[src/rtl/mul_pkg.sv]
// Shared parameters and state encoding for the multiply unit's carry-propagate resolver.
package mul_pkg;

  localparam int unsigned WIDTH    = 55;
  localparam int unsigned CHUNK    = 8;
  localparam int unsigned TAG_W    = 4;
  localparam int unsigned NCHUNK   = (WIDTH + CHUNK - 1) / CHUNK;
  localparam int unsigned KW       = (NCHUNK > 1) ? $clog2(NCHUNK) : 1;
  localparam int unsigned IW       = $clog2(WIDTH);
  // Real bits in the top chunk; the remainder of that chunk adder is zero padding.
  localparam int unsigned TOP_BITS = WIDTH - (NCHUNK - 1) * CHUNK;

  typedef enum logic [1:0] {
    StIdle = 2'd0,
    StAdd  = 2'd1,
    StDone = 2'd2
  } state_e;

endpackage

[src/rtl/carry_save_resolver_if.sv]
// Issue/result handshake bundle between the Wallace tree, the resolver and the data bus.
interface carry_save_resolver_if;
  import mul_pkg::*;

  logic             flush;
  logic             in_valid;
  logic             in_ready;
  logic [WIDTH-1:0] sum_vec;
  logic [WIDTH-1:0] carry_vec;
  logic [TAG_W-1:0] in_tag;
  logic             out_valid;
  logic             out_ready;
  logic [WIDTH-1:0] result;
  logic             carry_out;
  logic [TAG_W-1:0] out_tag;

  modport master (
    output flush, in_valid, sum_vec, carry_vec, in_tag, out_ready,
    input  in_ready, out_valid, result, carry_out, out_tag
  );

  modport slave (
    input  flush, in_valid, sum_vec, carry_vec, in_tag, out_ready,
    output in_ready, out_valid, result, carry_out, out_tag
  );

endinterface

[src/rtl/cpa_chunk.sv]
// Combinational chunk adder shared across all chunk positions of the resolver.
module cpa_chunk #(
  parameter int unsigned Width = 8
) (
  input  logic [Width-1:0] a,
  input  logic [Width-1:0] b,
  input  logic             cin,
  output logic [Width-1:0] s,
  output logic             cout
);

  assign {cout, s} = {1'b0, a} + {1'b0, b} + {{Width{1'b0}}, cin};

endmodule

[src/rtl/carry_save_resolver.sv]
// Resolves a carry-save sum/carry pair into a binary product one chunk per cycle.
module carry_save_resolver
  import mul_pkg::*;
(
  input  logic                 clk,
  input  logic                 reset,
  carry_save_resolver_if.slave bus
);

  state_e           state_q, state_d;
  logic [KW-1:0]    k_q, k_d;
  logic [WIDTH-1:0] sum_q, sum_d;
  logic [WIDTH-1:0] carry_q, carry_d;
  logic [WIDTH-1:0] result_q, result_d;
  logic             cin_q, cin_d;
  logic             cout_q, cout_d;
  logic [TAG_W-1:0] tag_q, tag_d;

  logic [CHUNK-1:0] a, b, s;
  logic             cout;
  logic             final_carry;
  int unsigned      chunk_base;

  assign chunk_base = 32'(k_q) * CHUNK;

  // Bits past WIDTH in the top chunk read as zero.
  always_comb begin
    a = '0;
    b = '0;
    for (int unsigned i = 0; i < CHUNK; i++) begin
      if (chunk_base + i < WIDTH) begin
        a[i] = sum_q[IW'(chunk_base + i)];
        b[i] = carry_q[IW'(chunk_base + i)];
      end
    end
  end

  cpa_chunk #(
    .Width(CHUNK)
  ) u_cpa (
    .a   (a),
    .b   (b),
    .cin (cin_q),
    .s   (s),
    .cout(cout)
  );

  // With a padded top chunk, the carry out of bit WIDTH-1 lands in the first pad bit.
  if (TOP_BITS < CHUNK) begin : g_pad
    assign final_carry = s[TOP_BITS];
  end else begin : g_nopad
    assign final_carry = cout;
  end

  always_comb begin
    state_d  = state_q;
    k_d      = k_q;
    sum_d    = sum_q;
    carry_d  = carry_q;
    result_d = result_q;
    cin_d    = cin_q;
    cout_d   = cout_q;
    tag_d    = tag_q;

    if (bus.flush) begin
      state_d = StIdle;
    end else begin
      unique case (state_q)
        StIdle: begin
          if (bus.in_valid) begin
            state_d = StAdd;
            sum_d   = bus.sum_vec;
            carry_d = bus.carry_vec;
            tag_d   = bus.in_tag;
            cin_d   = 1'b0;
            k_d     = '0;
          end
        end
        StAdd: begin
          for (int unsigned i = 0; i < CHUNK; i++) begin
            if (chunk_base + i < WIDTH) begin
              result_d[IW'(chunk_base + i)] = s[i];
            end
          end
          cin_d = cout;
          k_d   = k_q + 1'b1;
          if (k_q == KW'(NCHUNK - 1)) begin
            state_d = StDone;
            cout_d  = final_carry;
            k_d     = '0;
          end
        end
        StDone: begin
          if (bus.out_ready) begin
            state_d = StIdle;
          end
        end
        default: state_d = StIdle;
      endcase
    end
  end

  always_ff @(posedge clk) begin
    if (reset) begin
      state_q  <= StIdle;
      k_q      <= '0;
      sum_q    <= '0;
      carry_q  <= '0;
      result_q <= '0;
      cin_q    <= 1'b0;
      cout_q   <= 1'b0;
      tag_q    <= '0;
    end else begin
      state_q  <= state_d;
      k_q      <= k_d;
      sum_q    <= sum_d;
      carry_q  <= carry_d;
      result_q <= result_d;
      cin_q    <= cin_d;
      cout_q   <= cout_d;
      tag_q    <= tag_d;
    end
  end

  assign bus.in_ready  = (state_q == StIdle);
  assign bus.out_valid = (state_q == StDone);
  assign bus.result    = result_q;
  assign bus.carry_out = cout_q;
  assign bus.out_tag   = tag_q;

endmodule

[src/flat_wrapper.sv]
// flat-port wrapper written by rule: the top's interface ports become plain ports
module carry_save_resolver_flat import mul_pkg::*;
  (clk, reset, bus_flush, bus_in_valid, bus_sum_vec, bus_carry_vec, bus_in_tag, bus_out_ready, bus_in_ready, bus_out_valid, bus_result, bus_carry_out, bus_out_tag);
  carry_save_resolver_if bus_i ();
  input  logic clk;
  input  logic reset;
  input wire logic [$bits(bus_i.flush)-1:0] bus_flush;
  input wire logic [$bits(bus_i.in_valid)-1:0] bus_in_valid;
  input wire logic [$bits(bus_i.sum_vec)-1:0] bus_sum_vec;
  input wire logic [$bits(bus_i.carry_vec)-1:0] bus_carry_vec;
  input wire logic [$bits(bus_i.in_tag)-1:0] bus_in_tag;
  input wire logic [$bits(bus_i.out_ready)-1:0] bus_out_ready;
  output wire logic [$bits(bus_i.in_ready)-1:0] bus_in_ready;
  output wire logic [$bits(bus_i.out_valid)-1:0] bus_out_valid;
  output wire logic [$bits(bus_i.result)-1:0] bus_result;
  output wire logic [$bits(bus_i.carry_out)-1:0] bus_carry_out;
  output wire logic [$bits(bus_i.out_tag)-1:0] bus_out_tag;
  assign bus_i.flush = bus_flush;
  assign bus_i.in_valid = bus_in_valid;
  assign bus_i.sum_vec = bus_sum_vec;
  assign bus_i.carry_vec = bus_carry_vec;
  assign bus_i.in_tag = bus_in_tag;
  assign bus_i.out_ready = bus_out_ready;
  assign bus_in_ready = bus_i.in_ready;
  assign bus_out_valid = bus_i.out_valid;
  assign bus_result = bus_i.result;
  assign bus_carry_out = bus_i.carry_out;
  assign bus_out_tag = bus_i.out_tag;
  carry_save_resolver u_core (.clk(clk), .reset(reset), .bus(bus_i));
endmodule
[config.mk]
export PLATFORM = ihp-sg13g2
export DESIGN_NAME = carry_save_resolver_flat
export DESIGN_NICKNAME = d
export VERILOG_FILES = /design/src/rtl/mul_pkg.sv /design/src/rtl/carry_save_resolver_if.sv /design/src/rtl/cpa_chunk.sv /design/src/rtl/carry_save_resolver.sv /design/src/flat_wrapper.sv
export SDC_FILE = /design/constraint.sdc
export NUM_CORES = 1
export LEC_CHECK = 0
export BUFFER_PORTS_ARGS = -buffer_cell sg13g2_buf_2
export CAP_MARGIN = 5
export CORE_MARGIN = 22
export CORE_UTILIZATION = 51
export DETAILED_ROUTE_END_ITERATION = 8
export GPL_TIMING_DRIVEN = 0
export PLACE_DENSITY = 0.91
export SYNTH_ARGS = -nofsm -noshare
export SYNTH_HDL_FRONTEND = slang
export SYNTH_SLANG_ARGS = --single-unit
[constraint.sdc]
create_clock -name clk -period 1.6 [get_ports clk]
set_input_delay 0.16 -clock clk [delete_from_list [all_inputs] [get_ports clk]]
set_output_delay 0.16 -clock clk [all_outputs]
set_load 0.02 [all_outputs]
Word-level counts from Yosys, hierarchy flattened. Index checks and enable logic that the tools add are counted.

Flip-flop bits (word level): 176. Input bits: 119. Output and inout port bits: 62.

Add/subtract/negate cells: 10. Order comparisons: 24. Equality and inequality tests: 6. Multiplexer cells: 103. Bitwise logic cells: 1. Reductions and logical operators: 16.

Operator list (number): $mux W55 (22); $bwmux W55 (8); $lt A32 B6 Y1 const B (7); $bmux W1 S6 (14); $lt A6 B7 Y1 const B (8); $ge A6 B1 Y1 const B (8); $demux W1 S6 (7); $mux W1 (41); $add A6 B3 Y7 const B (4); $add A6 B2 Y7 const B (2); $reduce_and A3 Y1 (4); $add A8 B8 Y9 (1); $add A9 B1 Y9 (1); $logic_and A1 B1 Y1 (8); $add A6 B1 Y7 const B (1); $bmux W1 S3 (2); $lt A6 B6 Y1 const B (1); $mux W2 (3); $mux W3 (2); $pmux W2 S3 (1); $pmux W3 S2 (1); $ne A2 B2 Y1 const B (2); $add A3 B1 Y3 const B (1); $demux W1 S3 (1); other kinds (10) (10).

Depth between registers and ports, before layout. Gate-level depths: netlist of the first run.

Word-level depth: 36. Depth in mapped cells: 13. Gate-level depth less buffers: 9.

Hierarchy. Synthesis of the first run repeated with hierarchy kept, for this count alone.

Cells, all modules: 1001. Area, all modules: 16793.2 sq um.

By module, submodules not included: carry_save_resolver (times used 1, cells each 923, area each 15940.5 sq um, seq. area each 8622.0 sq um); cpa_chunk (times used 1, cells each 78, area each 852.7 sq um, seq. area each 0.0 sq um).

Worst setup path after synthesis of the first run. No wires, ideal clock.

Kind: register to register. Start: register u_core.k_q[0]. End: register u_core.result_q[23], in the netlist u_core.bus.result[23]. Library setup time: 0.129 ns. Arrival time: 1.567 ns. Data required time: 1.471 ns. Path slack: -0.096 ns. Cell stages (with the launch flop): 13. Buffers on the path: 3. Period minus slack after synthesis: 1.696 ns. Path through: dfrbpq_1 > buf_16 > nor2b_2 > buf_8 > a221oi_1 > a221oi_1 > a22oi_1 > or3_1 > a221oi_1 > or3_1 > buf_4 > mux2_1 > o21ai_1.

Cells in the longest elaborated chain, start to end: 35. Elaborated cells between the ends (all ways): 130. Classes of those cells: add/sub: 9; order compare: 22; mux: 92; reduce/logical: 7.

RTL lines: from (decl) (line carry_save_resolver.sv:11) `logic [KW-1:0] k_q, k_d;`; from (signal assigned) (line carry_save_resolver.sv:115) `k_q <= k_d;`; parallel branches: the longest is 34 deep, another holds $lt A32 B6 Y1; $mux W55 * (line carry_save_resolver.sv:81) `if (chunk_base + i < WIDTH) begin`; to (signal assigned) (line carry_save_resolver.sv:118) `result_q <= result_d;`; to (decl) (line carry_save_resolver.sv:14) `logic [WIDTH-1:0] result_q, result_d;`.

Every way passes the cells marked *. The select of a mux whose other input is x is not followed. A chain may end at the register's enable or synchronous reset.

Worst setup path in the final report of the first run.
Start: register u_core.k_q[0]. End: register u_core.cin_q.

Cells in the longest elaborated chain, start to end: 7. Elaborated cells between the ends (all ways): 66. Classes of those cells: add/sub: 9; order compare: 8; mux: 49.

RTL lines: parallel branches: the longest is 4 deep, another holds $lt A32 B6 Y1; $add A8 B8 Y9 * (line cpa_chunk.sv:12) `assign {cout, s} = {1'b0, a} + {1'b0, b} + {{Width{1'b0}}, cin};`; $add A9 B1 Y9 * (line cpa_chunk.sv:12); $pmux W1 S2 * (line carry_save_resolver.sv:68) `unique case (state_q)`; to (signal assigned) (line carry_save_resolver.sv:119) `cin_q <= cin_d;`; to (decl) (line carry_save_resolver.sv:15) `logic cin_q, cin_d;`.

Marked as above.

==> results of run 1 <==
## cells in the mapped netlist (6+ instances only)
cell and number:
mux2_1 34, xnor2_1 12, nor4_1 6, nand2b_1 7, nand3_1 16, nor2b_1 11, mux4_1 7, and2_1 24
a22oi_1 8, nand3b_1 11, buf_1 61, nor3_1 19, dfrbpq_1 176, a221oi_1 13, inv_1 7, o21ai_1 54
nand2_1 281, buf_2 7, nor2_1 58, a21oi_1 136
## kinds of logic (layout without fill, tap and decap cells)
logic type,Yosys count,in the layout,share of synthesized area [%]
compound gates,217,217,12.9
xor+xnor,13,13,1.17
buf+inv,88,578,5.44
flops,176,176,53.4
mux,41,41,5.48
other cells,1,176,0.0450
simple gates,443,443,21.5
## stage by stage
step                util [%]  setup WS [ns]  total power [W]
global placement        61.7         -0.478          0.00675
global route            78.3         -0.674           0.0120
floorplan                  -        -0.0392          0.00654
finish                  78.3         -0.664           0.0118
CTS                     77.2         -0.374           0.0115
detailed placement      63.3          -1.50          0.00681
## state kept, by name, summed over array words and instances, names as in the netlist
signal / flops
u_core.bus.carry_out: 1
u_core.cin_q: 1
u_core.bus.result: 55
u_core.state_q: 2
u_core.bus.out_tag: 4
u_core.carry_q: 55
u_core.sum_q: 55
u_core.k_q: 3
## power by group through the flow
stage / Combinational, W / Clock, W / Sequential [W]
6_report: 0.000972 / 0.00463 / 0.00619
5_1_grt: 0.00102 / 0.00478 / 0.00619
4_1_cts: 0.000841 / 0.00449 / 0.00617
3_5_place_dp: 0.000592 / 0 / 0.00622
3_3_place_gp: 0.000538 / 0 / 0.00622
2_1_floorplan: 0.000332 / 0 / 0.00621
## cells in the final DEF, fill, tap and decap left out, types with 8 or more instances in the layout
cell type,count
nand3_1,16
buf_1,135
a21oi_1,126
a221oi_1,13
o21ai_1,54
buf_16,24
buf_2,215
inv_1,23
a21oi_2,12
buf_4,11
dlygate4sd3_1,112
nor2b_1,9
buf_8,56
a22oi_1,8
nand3b_1,11
tiehi,176
and2_1,24
dfrbpq_1,173
nor2_1,54
nand2_1,274
nor3_1,12
mux2_1,34
xnor2_1,12
## routing by layer
metal	vias to the layer above	GRT usage [%]	share of wire (%)
Metal3	1122	19.6	37
Metal1	4582	-	-
Metal5	-	0	0.57
Metal2	4861	37.0	43
Metal4	84	5.46	19
## final timing paths
| kind | start | to | slack [ns] | cells after the start |
|---|---|---|---|---|
| min | bus_carry_vec[10] | u_core.carry_q[10]$_SDFFE_PP0P_ | 0.007 | 3 |
| max reg2reg | u_core.k_q[0]$_SDFFE_PP0P_ | u_core.cin_q$_SDFFE_PP0P_ | -0.66 | 18 |
| min reg2reg | u_core.bus.result[39]$_SDFFE_PP0P_ | u_core.bus.result[39]$_SDFFE_PP0P_ | 0.29 | 2 |
| max | u_core.k_q[0]$_SDFFE_PP0P_ | u_core.cin_q$_SDFFE_PP0P_ | -0.66 | 18 |
## area by class of cell
class / instances / share of cell area, %
Buffer: 71 / 3.09
Multi-Input combinational cell: 714 / 28.2
Tie cell: 176 / 5.28
Timing Repair Buffer: 433 / 21.0
Inverter: 9 / 0.218
Clock buffer: 49 / 6.22
Clock inverter: 16 / 0.360
Sequential cell: 176 / 35.7
## worst max-delay path, cell delays in order, from the launching register on
cell and delay [ns]:
dfrbpq_2 0.23, buf_16 0.10, buf_4 0.11, buf_8 0.10
buf_4 0.11, buf_8 0.10, mux2_1 0.22, a22oi_1 0.19
o21ai_1 0.17, buf_1 0.10, buf_1 0.07, buf_1 0.06
buf_1 0.07, buf_1 0.07, buf_1 0.07, buf_1 0.07
buf_1 0.09, nand3b_1 0.07, nand4_1 0.14
## timing repair
| action | in CTS | in global routing |
|---|---|---|
| setup endpoints to repair | 122 | 143 |
| endpoints found under the hold margin | 111 | 1 |
| pin swaps | 30 | 28 |
| setup buffers | 52 | 25 |
| resized for setup | 86 | 39 |
| hold buffers | 111 | 1 |
==> key figures, run 1 <==
Global routing
  • Global-route wire length before repair: 79.1 mm
  • GR Overflow Total: 0
  • Largest net degree at the start of global routing: 17
  • Total track usage: 14.8%
  • Via count of the first global-routing pass: 9971
  • Initial antenna violation count: 0

Power and ir drop
  • Logic gate share of total power: 8.2%
  • Sw frac: 18.8%
  • Leakage power: 650 nW
  • VDD IR max: 0.0104 V
  • Psw: 0.00221 W
  • Clock Power Share: 39.3%
  • P_int: 0.00958 W
  • PwrDens: 487 nW/um2
  • Reg power frac: 52.5%

Critical path
  • Crit Path Class: flip-flop to flip-flop
  • Required @ worst endpoint: 1.84 ns
  • CP Max Fanout: 8
  • Critical path startpoint category: flip-flop
  • Critical path arrival: 2.51 ns
  • CP Capture Type: flip-flop

Drt
  • Vias per inst: 6.48
  • Metal2 Routed Length: 25.9 mm
  • Average wire per standard cell: 36.2 um
  • WL final: 59.5 mm
  • Final ANT Viol Nets: 0
  • 1st-pass router iterations: 5
  • Vias: 10649
  • WL Metal3: 21.8 mm
  • DR WL Metal4: 11.5 mm
  • DRC: 0
  • First-iteration detailed-routing DRC count: 1072

Placement
  • PortBufs: 179
  • DP HPWL: 34.2 mm
  • Gp weighted congestion: 0.559
  • Area after DPL: 19500 um2
  • Placed Cells incl. Taps: 1401

Layout
  • Share of layout cells above drive strength 1: 21.2%
  • Fill count: 1112
  • Synthesis-to-finish area growth: 49.9%
  • Sequential Area: 8630 um2
  • Final instance area: 24200 um2
  • Final Non-Filler Cells: 1644
  • Nets: 1749
  • # diodes: 0
  • Area of the multi-input gates: 6810 um2

Clock network
  • CTS tree: done
  • CTS Buffer Depth: 3
  • H-Tree Depth: 5
  • Clock transition at path regs: 0.03 ns
  • Clock Latency Late Sink: 0.39 ns
  • Num Clock Sinks: 176
  • Total CTS buffers: 49
  • CTS root buf: buf_8

STA
  • Final Slew Violations: 0
  • Hold Slack: 0.00661 ns
  • Setup TNS: -22.70 ns
  • Post-route setup slack: -0.664 ns
  • Measured slew at the worst slew-check pin: 0.402 ns
  • Max Clock Freq: 0.442 GHz
  • Endpoints failing setup: 52
  • Final Hold Violating Endpoints: 0
  • Share of the clock period used by the worst path: 141%
  • Tmin final: 2.26 ns
  • RSZ-0062 raised after global routing: yes
  • Slew HR: 84.0%
  • Max-fanout violation count: 1
  • Worst Skew: 0.0174 ns

Floorplanning
  • I/O pins: 181
  • # Taps: 0
  • Core Box Area: 30900 um2
  • Chip width: 222 um
  • # rows: 46
  • Initial core utilization: 52.2%
  • Die H: 222 um
  • Die area: 49200 um2

Logic synthesis
  • Mapped Cells: 979
  • Warnings, synthesis: 1
  • Synth area leader: dfrbpq_1
  • Mean Syn Cell Area: 16.5 um2
  • Top cell type's share of synthesized area: 53.4%
  • Count of cell types in the netlist: 33
  • Sequential element share of the synthesized area: 53.4%
  • Synth Register Bits: 176
  • Main synth FF type: dfrbpq_1
  • Synthesized area: 16100 um2
  • Dominant cells by area after synthesis: dfrbpq_1 53%, nand2_1 13%, a21oi_1 7.6%

Run
  • Max-cap violation count: 0

Status
  • Outcome: complete, but fails checks
  • Violated checks: fanout limit, setup timing

Hold path
  • Worst hold path class: input port to flip-flop
Note: power is estimated with default switching activity, not from simulation.
==> run 2, diff against run 1 <==
--- a/config.mk
+++ b/config.mk
@@ -7,11 +7,13 @@
 export LEC_CHECK = 0
 export BUFFER_PORTS_ARGS = -buffer_cell sg13g2_buf_2
 export CAP_MARGIN = 5
+export CELL_PAD_IN_SITES_DETAIL_PLACEMENT = 1
+export CELL_PAD_IN_SITES_GLOBAL_PLACEMENT = 2
 export CORE_MARGIN = 22
-export CORE_UTILIZATION = 51
+export CORE_UTILIZATION = 33
 export DETAILED_ROUTE_END_ITERATION = 8
 export GPL_TIMING_DRIVEN = 0
-export PLACE_DENSITY = 0.91
+export PLACE_DENSITY = 0.89
 export SYNTH_ARGS = -nofsm -noshare
 export SYNTH_HDL_FRONTEND = slang
 export SYNTH_SLANG_ARGS = --single-unit
==> run 2 against run 1 <==
Against the previous run: the flow still finishes with violations (fanout limit, setup timing); die area up 43%; count of clock-buffer cells in the layout unchanged; setup slack better by 0.20 ns; utilization down 28 points; clock power down 2%.
==> key figures, run 2 (same netlist as run 1, synthesis figures left out) <==
Status
  • Outcome: complete, but fails checks
  • Violated checks: fanout limit, setup timing

Critical path
  • Crit Path Class: flip-flop to flip-flop
  • CP Launch Point: u_core.k_q[1]$_SDFFE_PP0P_
  • FF-to-FF path depth: 15 (-3)
  • CP Max Fanout: 8 (unchanged)
  • FF-to-FF End: u_core.bus.result[47]$_SDFFE_PP0P_
  • Critical path arrival: 2.31 ns (-0.20 ns)
  • CP Capture Type: flip-flop
  • Critical path startpoint category: flip-flop
  • Required @ worst endpoint: 1.84 ns (about the same)
  • Reg2reg start: u_core.k_q[1]$_SDFFE_PP0P_
  • Reg-to-reg slack, setup: -0.46 ns (+0.20 ns)

Drt
  • Vias: 9166 (-14%)
  • 1st-pass router iterations: 4 (-1)
  • WL final: 52.4 mm (-12%)
  • Vias per inst: 5.62 (-13%)
  • DRC: 0 (unchanged)
  • First-iteration detailed-routing DRC count: 473 (-56%)
  • Average wire per standard cell: 32.1 um (-11%)
  • Final ANT Viol Nets: 0 (unchanged)

Clock network
  • Clock transition at path regs: 0.03 ns (about the same)
  • CTS root buf: buf_8
  • Total CTS buffers: 49 (unchanged)
  • H-Tree Depth: 5 (unchanged)
  • CTS tree: done
  • CTS Buffer Depth: 3 (unchanged)
  • Clock Latency Late Sink: 0.38 ns (about the same)
  • Num Clock Sinks: 176 (unchanged)

Global routing
  • Largest net degree at the start of global routing: 17 (unchanged)
  • Total track usage: 9.79% (-5.0 points)
  • Global-route wire length before repair: 75.8 mm (-4.3%)
  • Via count of the first global-routing pass: 9548 (-4.2%)
  • Initial antenna violation count: 0 (unchanged)
  • GR Overflow Total: 0 (unchanged)

STA
  • Tmin final: 2.06 ns (-0.201 ns)
  • Post-route setup slack: -0.463 ns (+0.201 ns)
  • Max Clock Freq: 0.485 GHz (+9.8%)
  • Setup TNS: -16.67 ns (+6.03 ns)
  • RSZ-0062 raised after global routing: yes
  • Worst Skew: 0.00880 ns (-0.00857 ns)
  • Final Hold Violating Endpoints: 0 (unchanged)
  • Slew HR: 83.0% (-0.97 points)
  • Final Slew Violations: 0 (unchanged)
  • Measured slew at the worst slew-check pin: 0.426 ns (+0.0243 ns)
  • Endpoints failing setup: 50 (-3.8%)
  • Max-fanout violation count: 1 (unchanged)
  • Share of the clock period used by the worst path: 129% (-13 points)

Layout
  • Synthesis-to-finish area growth: 50.4%
  • Most frequent cells in the layout: 271 x nand2_1, 202 x buf_2, 176 x tiehi, 173 x dfrbpq_1, 133 x buf_1
  • Most common cell after layout, fill and taps aside: nand2_1
  • Share of layout cells above drive strength 1: 20.9% (-0.26 points)
  • Layout Utilization: 50.1% (-28 points)
  • # diodes: 0 (unchanged)
  • Nets: 1736 (-0.74%)

Floorplanning
  • Initial core utilization: 33.3% (-19 points)
  • Core Box Area: 48400 um2 (+57%)
  • # rows: 58 (+26%)
  • # Taps: 0 (unchanged)
  • Chip width: 265 um (+19%)
  • I/O pins: 181 (unchanged)
  • Die area: 70300 um2 (+43%)
  • Die H: 265 um (+19%)

Placement
  • Gp weighted congestion: 0.529 (-5.5%)
  • PortBufs: 179 (unchanged)
  • Placement Setup Slack: -1.63 ns (-0.136 ns)
  • DP HPWL: 37.6 mm (+10%)

Hold path
  • HP Start: bus_out_ready
  • WHS Path Cells: 4 (+1)
  • Worst hold path class: input port to flip-flop
  • Worst Hold Path EP: u_core.state_q[1]$_SDFFE_PP0P_

Run
  • Max-cap violation count: 0 (unchanged)

Power and ir drop
  • PwrDens: 480 nW/um2 (-1.5%)
  • Leakage power: 1520 nW (+130%)
  • VDD IR max: 0.0280 V (+170%)
[run 2: changes by cell type in the layout (fill, tap and decap cells not counted), sizes merged]
cell	before	now
dlygate4sd3	112	115
buf	441	425
[run 2: worst max path at each step]
stage | endpoint | slack [ns] | cells after the start
CTS | u_core.bus.result[15]$_SDFFE_PP0P_ | -0.38 | 15
detailed placement | u_core.bus.result[15]$_SDFFE_PP0P_ | -1.63 | 16
floorplan | u_core.bus.result[23]$_SDFFE_PP0P_ | -0.04 | 12
finish | u_core.bus.result[47]$_SDFFE_PP0P_ | -0.46 | 15
global placement | u_core.bus.result[23]$_SDFFE_PP0P_ | -0.61 | 7
global route | u_core.bus.result[23]$_SDFFE_PP0P_ | -0.54 | 16
[run 2: timing repair]
action	in CTS	in global routing
endpoints found under the setup margin	120	93
pin swaps	27	21
gates resized for setup	75	47
setup buffers	47	14
hold buffers	115	0
endpoints found under the hold margin	115	0
[run 2: where the power goes]
group          switching (W)  internal (W)  total [W]
combinational       0.000464      0.000456   0.000921
clock                0.00156       0.00300    0.00456
sequential         0.0000512       0.00612    0.00617
total                0.00208       0.00958     0.0117
[run 2: layout make-up]
type	count	area, um2
inverter	9	52.6
tie	176	1280
buffer	71	842
timing repair buffer	420	5030
clock buffer	49	1500
multi-input combinational	714	6850
clock inverter	16	87.1
sequential	176	8630
fill	3311	24100
[run 2: critical path, cell delays in order, from the launching register on]
cell and delay, ns:
dfrbpq_2 0.22, buf_16 0.09, buf_16 0.07, buf_16 0.07
buf_16 0.06, buf_16 0.06, o21ai_1 0.11, a221oi_1 0.18
buf_2 0.14, a22oi_1 0.09, or3_1 0.20, a221oi_1 0.16
or3_1 0.15, buf_8 0.11, mux2_1 0.17, o21ai_1 0.05
[run 2: metrics by stage]
stage          hold slack [ns]  instance area [um2]  instances  total power, W
2_1_floorplan            0.219                17400       1154         0.00654
3_3_place_gp             0.281                19000       1333         0.00679
3_5_place_dp             0.287                19500       1402         0.00685
4_1_cts                 0.0184                23900       1623          0.0116
5_1_grt                 0.0271                24300       1631          0.0120
6_report                0.0416                24300       1631          0.0117
[run 2: layer usage]
| layer | global-route usage, % | vias up | routed length, um | share of wire (%) |
|---|---|---|---|---|
| Metal5 | 0 | - | 0 | 0 |
| Metal2 | 25.6 | 4332 | 28400 | 54 |
| Metal3 | 14.6 | 270 | 21900 | 42 |
| Metal4 | 0.206 | 0 | 2110 | 4.0 |
| Metal1 | - | 4564 | - | - |
==> run 3, diff against run 2 <==
--- a/config.mk
+++ b/config.mk
@@ -5,11 +5,12 @@
 export SDC_FILE = /design/constraint.sdc
 export NUM_CORES = 1
 export LEC_CHECK = 0
+export ABC_CLOCK_PERIOD_IN_PS = 1600
 export BUFFER_PORTS_ARGS = -buffer_cell sg13g2_buf_2
 export CAP_MARGIN = 5
 export CELL_PAD_IN_SITES_DETAIL_PLACEMENT = 1
 export CELL_PAD_IN_SITES_GLOBAL_PLACEMENT = 2
-export CORE_MARGIN = 22
+export CORE_MARGIN = 18
 export CORE_UTILIZATION = 33
 export DETAILED_ROUTE_END_ITERATION = 8
 export GPL_TIMING_DRIVEN = 0
==> run 3 against run 2 <==
Against the previous run: the run still ends with fanout limit, setup timing unresolved; register-to-register slack is essentially flat; clock skew up 0.00085 ns; global-route usage grew 0.23 points; sequential power barely moved; largest cell class unchanged; largest power group unchanged.
==> key figures, run 3 (same netlist as run 1, synthesis figures left out) <==
Layout
  • Layout Utilization: 50.0% (-0.12 points)
  • Area of the multi-input gates: 6850 um2 (about the same)
  • Synthesis-to-finish area growth: 50.1%
  • Most frequent cells in the layout: 271 x nand2_1, 212 x buf_2, 176 x tiehi, 173 x dfrbpq_1, 130 x buf_1
  • Fill count: 3292 (-0.57%)
  • Nets: 1743 (+0.40%)
  • Share of layout cells above drive strength 1: 21.9% (+0.95 points)
  • Sequential Area: 8630 um2 (unchanged)
  • # diodes: 0 (unchanged)
  • Most common cell after layout, fill and taps aside: nand2_1
  • Final Non-Filler Cells: 1638 (+0.43%)

Global routing
  • Total track usage: 10.0% (+0.23 points)
  • GR Overflow Total: 0 (unchanged)
  • Via count of the first global-routing pass: 9634 (+0.90%)
  • Initial antenna violation count: 0 (unchanged)
  • Largest net degree at the start of global routing: 17 (unchanged)
  • Global-route wire length before repair: 73.9 mm (-2.5%)

Placement
  • DP HPWL: 37.2 mm (-1.2%)
  • Gp weighted congestion: 0.517 (-2.2%)
  • Placement Setup Slack: -1.66 ns (-0.0205 ns)
  • Placed Cells incl. Taps: 1402 (unchanged)
  • PortBufs: 179 (unchanged)

Clock network
  • CTS root buf: buf_8
  • H-Tree Depth: 5 (unchanged)
  • CTS Buffer Depth: 3 (unchanged)
  • Num Clock Sinks: 176 (unchanged)
  • Clock transition at path regs: 0.03 ns (about the same)
  • CTS tree: done
  • Clock Latency Late Sink: 0.38 ns (about the same)
  • Total CTS buffers: 49 (unchanged)

Power and ir drop
  • Sw frac: 17.5% (-0.27 points)
  • Leakage power: 1530 nW (+0.36%)
  • Reg power frac: 53.2% (+0.2 points)
  • P_int: 0.00958 W (about the same)
  • Psw: 0.00204 W (-1.9%)
  • Logic gate share of total power: 7.9% (about the same)
  • VDD IR max: 0.0217 V (-23%)
  • Clock Power Share: 38.9% (-0.2 points)
  • PwrDens: 480 nW/um2 (about the same)

Drt
  • WL Metal3: 21.7 mm (-1.2%)
  • Metal2 Routed Length: 26.9 mm (-5.1%)
  • DRC: 0 (unchanged)
  • Final ANT Viol Nets: 0 (unchanged)
  • WL final: 50.9 mm (-2.9%)
  • Vias: 9111 (-0.60%)
  • 1st-pass router iterations: 5 (+1)
  • Average wire per standard cell: 31.1 um (-3.3%)
  • Vias per inst: 5.56 (-1.0%)
  • First-iteration detailed-routing DRC count: 517 (+9.3%)
  • DR WL Metal4: 2.27 mm (+7.4%)

Critical path
  • Reg2reg start: u_core.k_q[1]$_SDFFE_PP0P_
  • CP most frequent cell: buf_16
  • Critical path arrival: 2.30 ns (about the same)
  • Reg-to-reg slack, setup: -0.45 ns (about the same)
  • Critical path startpoint category: flip-flop
  • Required @ worst endpoint: 1.85 ns (about the same)
  • Slowest CP cell: dfrbpq_2
  • Worst setup path endpoint: u_core.cin_q$_SDFFE_PP0P_
  • CP Capture Type: flip-flop
  • CP cell instances: buf_16, buf_16, buf_16, buf_16, buf_16, buf_1, nand2b_1, o21ai_1, a221oi_1, buf_2, buf_1, nand2_1, a21oi_1, or3_1, buf_8, buf_8, nand3_1, nand4_1
  • CP Launch Point: u_core.k_q[1]$_SDFFE_PP0P_
  • Critical path's largest stage delay: 0.20 ns (-0.02 ns)
  • Crit Path Class: flip-flop to flip-flop
  • CP Max Fanout: 8 (unchanged)
  • FF-to-FF End: u_core.cin_q$_SDFFE_PP0P_
  • FF-to-FF path depth: 18 (+3)

STA
  • Endpoints failing setup: 50 (unchanged)
  • Measured slew at the worst slew-check pin: 0.391 ns (-0.0352 ns)
  • RSZ-0062 raised after global routing: yes
  • Worst Skew: 0.00965 ns (+0.000854 ns)
  • Share of the clock period used by the worst path: 128% (-0.60 points)
  • Final Slew Violations: 0 (unchanged)
  • Max Clock Freq: 0.487 GHz (+0.47%)
  • Post-route setup slack: -0.453 ns (+0.00958 ns)
  • Max-fanout violation count: 1 (unchanged)
  • Slew HR: 84.4% (+1.4 points)
  • Tmin final: 2.05 ns (-0.00958 ns)
  • Final Hold Violating Endpoints: 0 (unchanged)

Floorplanning
  • Die area: 66100 um2 (-5.9%)
  • Chip width: 257 um (-3.0%)
  • Core Box Area: 48400 um2 (unchanged)
  • # rows: 58 (unchanged)
  • Initial core utilization: 33.3% (unchanged)
  • I/O pins: 181 (unchanged)
  • # Taps: 0 (unchanged)
  • Die H: 257 um (-3.0%)

Hold path
  • Worst hold path class: input port to flip-flop

Status
  • Violated checks: fanout limit, setup timing
  • Outcome: complete, but fails checks

Run
  • Max-cap violation count: 0 (unchanged)
-- run 3: metal layers --
layer | share of wire [%] | track usage, %
Metal5 | 0.096 | 0
Metal4 | 4.5 | 0.452
Metal3 | 43 | 15.4
Metal2 | 53 | 25.2
-- run 3: how the worst min path moves through the flow --
stage	cells past startpoint	endpoint	start	slack, ns
finish	3	u_core.sum_q[44]$_SDFFE_PP0P_	bus_sum_vec[44]	0.01
detailed placement	2	u_core.bus.result[39]$_SDFFE_PP0P_	u_core.bus.result[39]$_SDFFE_PP0P_	0.29
global route	3	u_core.sum_q[44]$_SDFFE_PP0P_	bus_sum_vec[44]	0.0009
global placement	2	u_core.bus.carry_out$_SDFFE_PP0P_	u_core.bus.carry_out$_SDFFE_PP0P_	0.28
CTS	3	u_core.sum_q[44]$_SDFFE_PP0P_	bus_sum_vec[44]	0.00008
floorplan	1	u_core.state_q[1]$_SDFFE_PP0P_	bus_flush	0.22
-- run 3: power groups by stage --
stage	logic, W	registers (W)	clock network (W)
5_1_grt	0.00100	0.00618	0.00475
3_3_place_gp	0.000572	0.00622	0
4_1_cts	0.000867	0.00617	0.00455
3_5_place_dp	0.000619	0.00623	0
6_report	0.000918	0.00617	0.00452
2_1_floorplan	0.000332	0.00621	0
-- run 3: area by class of cell --
type                            instances  share of cell area [%]
Buffer                                 71                    3.12
Clock buffer                           49                    6.21
Sequential cell                       176                    35.6
Clock inverter                         16                   0.360
Tie cell                              176                    5.28
Timing Repair Buffer                  427                    20.9
Inverter                                9                   0.217
Multi-Input combinational cell        714                    28.3
-- run 3: stage by stage --
stage	instance area (um2)	power [W]	TNS (ns)	hold WS [ns]
after detailed placement	19500	0.00685	-90.52	0.287
after global routing	24200	0.0119	-19.65	0.000939
after floorplan	17400	0.00654	-0.269	0.219
after CTS	23900	0.0116	-12.36	0.0000765
final	24200	0.0116	-15.09	0.0138
after global placement	19000	0.00679	-22.50	0.282
-- run 3: timing repair --
| action | in CTS | in global routing |
|---|---|---|
| gates resized for setup | 94 | 45 |
| endpoints found under the hold margin | 113 | 0 |
| hold buffers | 113 | 0 |
| setup endpoints to repair | 120 | 145 |
| pin swaps | 40 | 30 |
| setup buffers | 58 | 11 |
-- run 3: critical path, delay by kind of cell, from the launching register on --
family                 cells  cell delay, ns
DFF                        1            0.20
and+or+nand+nor            5            0.48
buffers and inverters     10            0.82
AOI/OAI and AO/OA          3            0.40
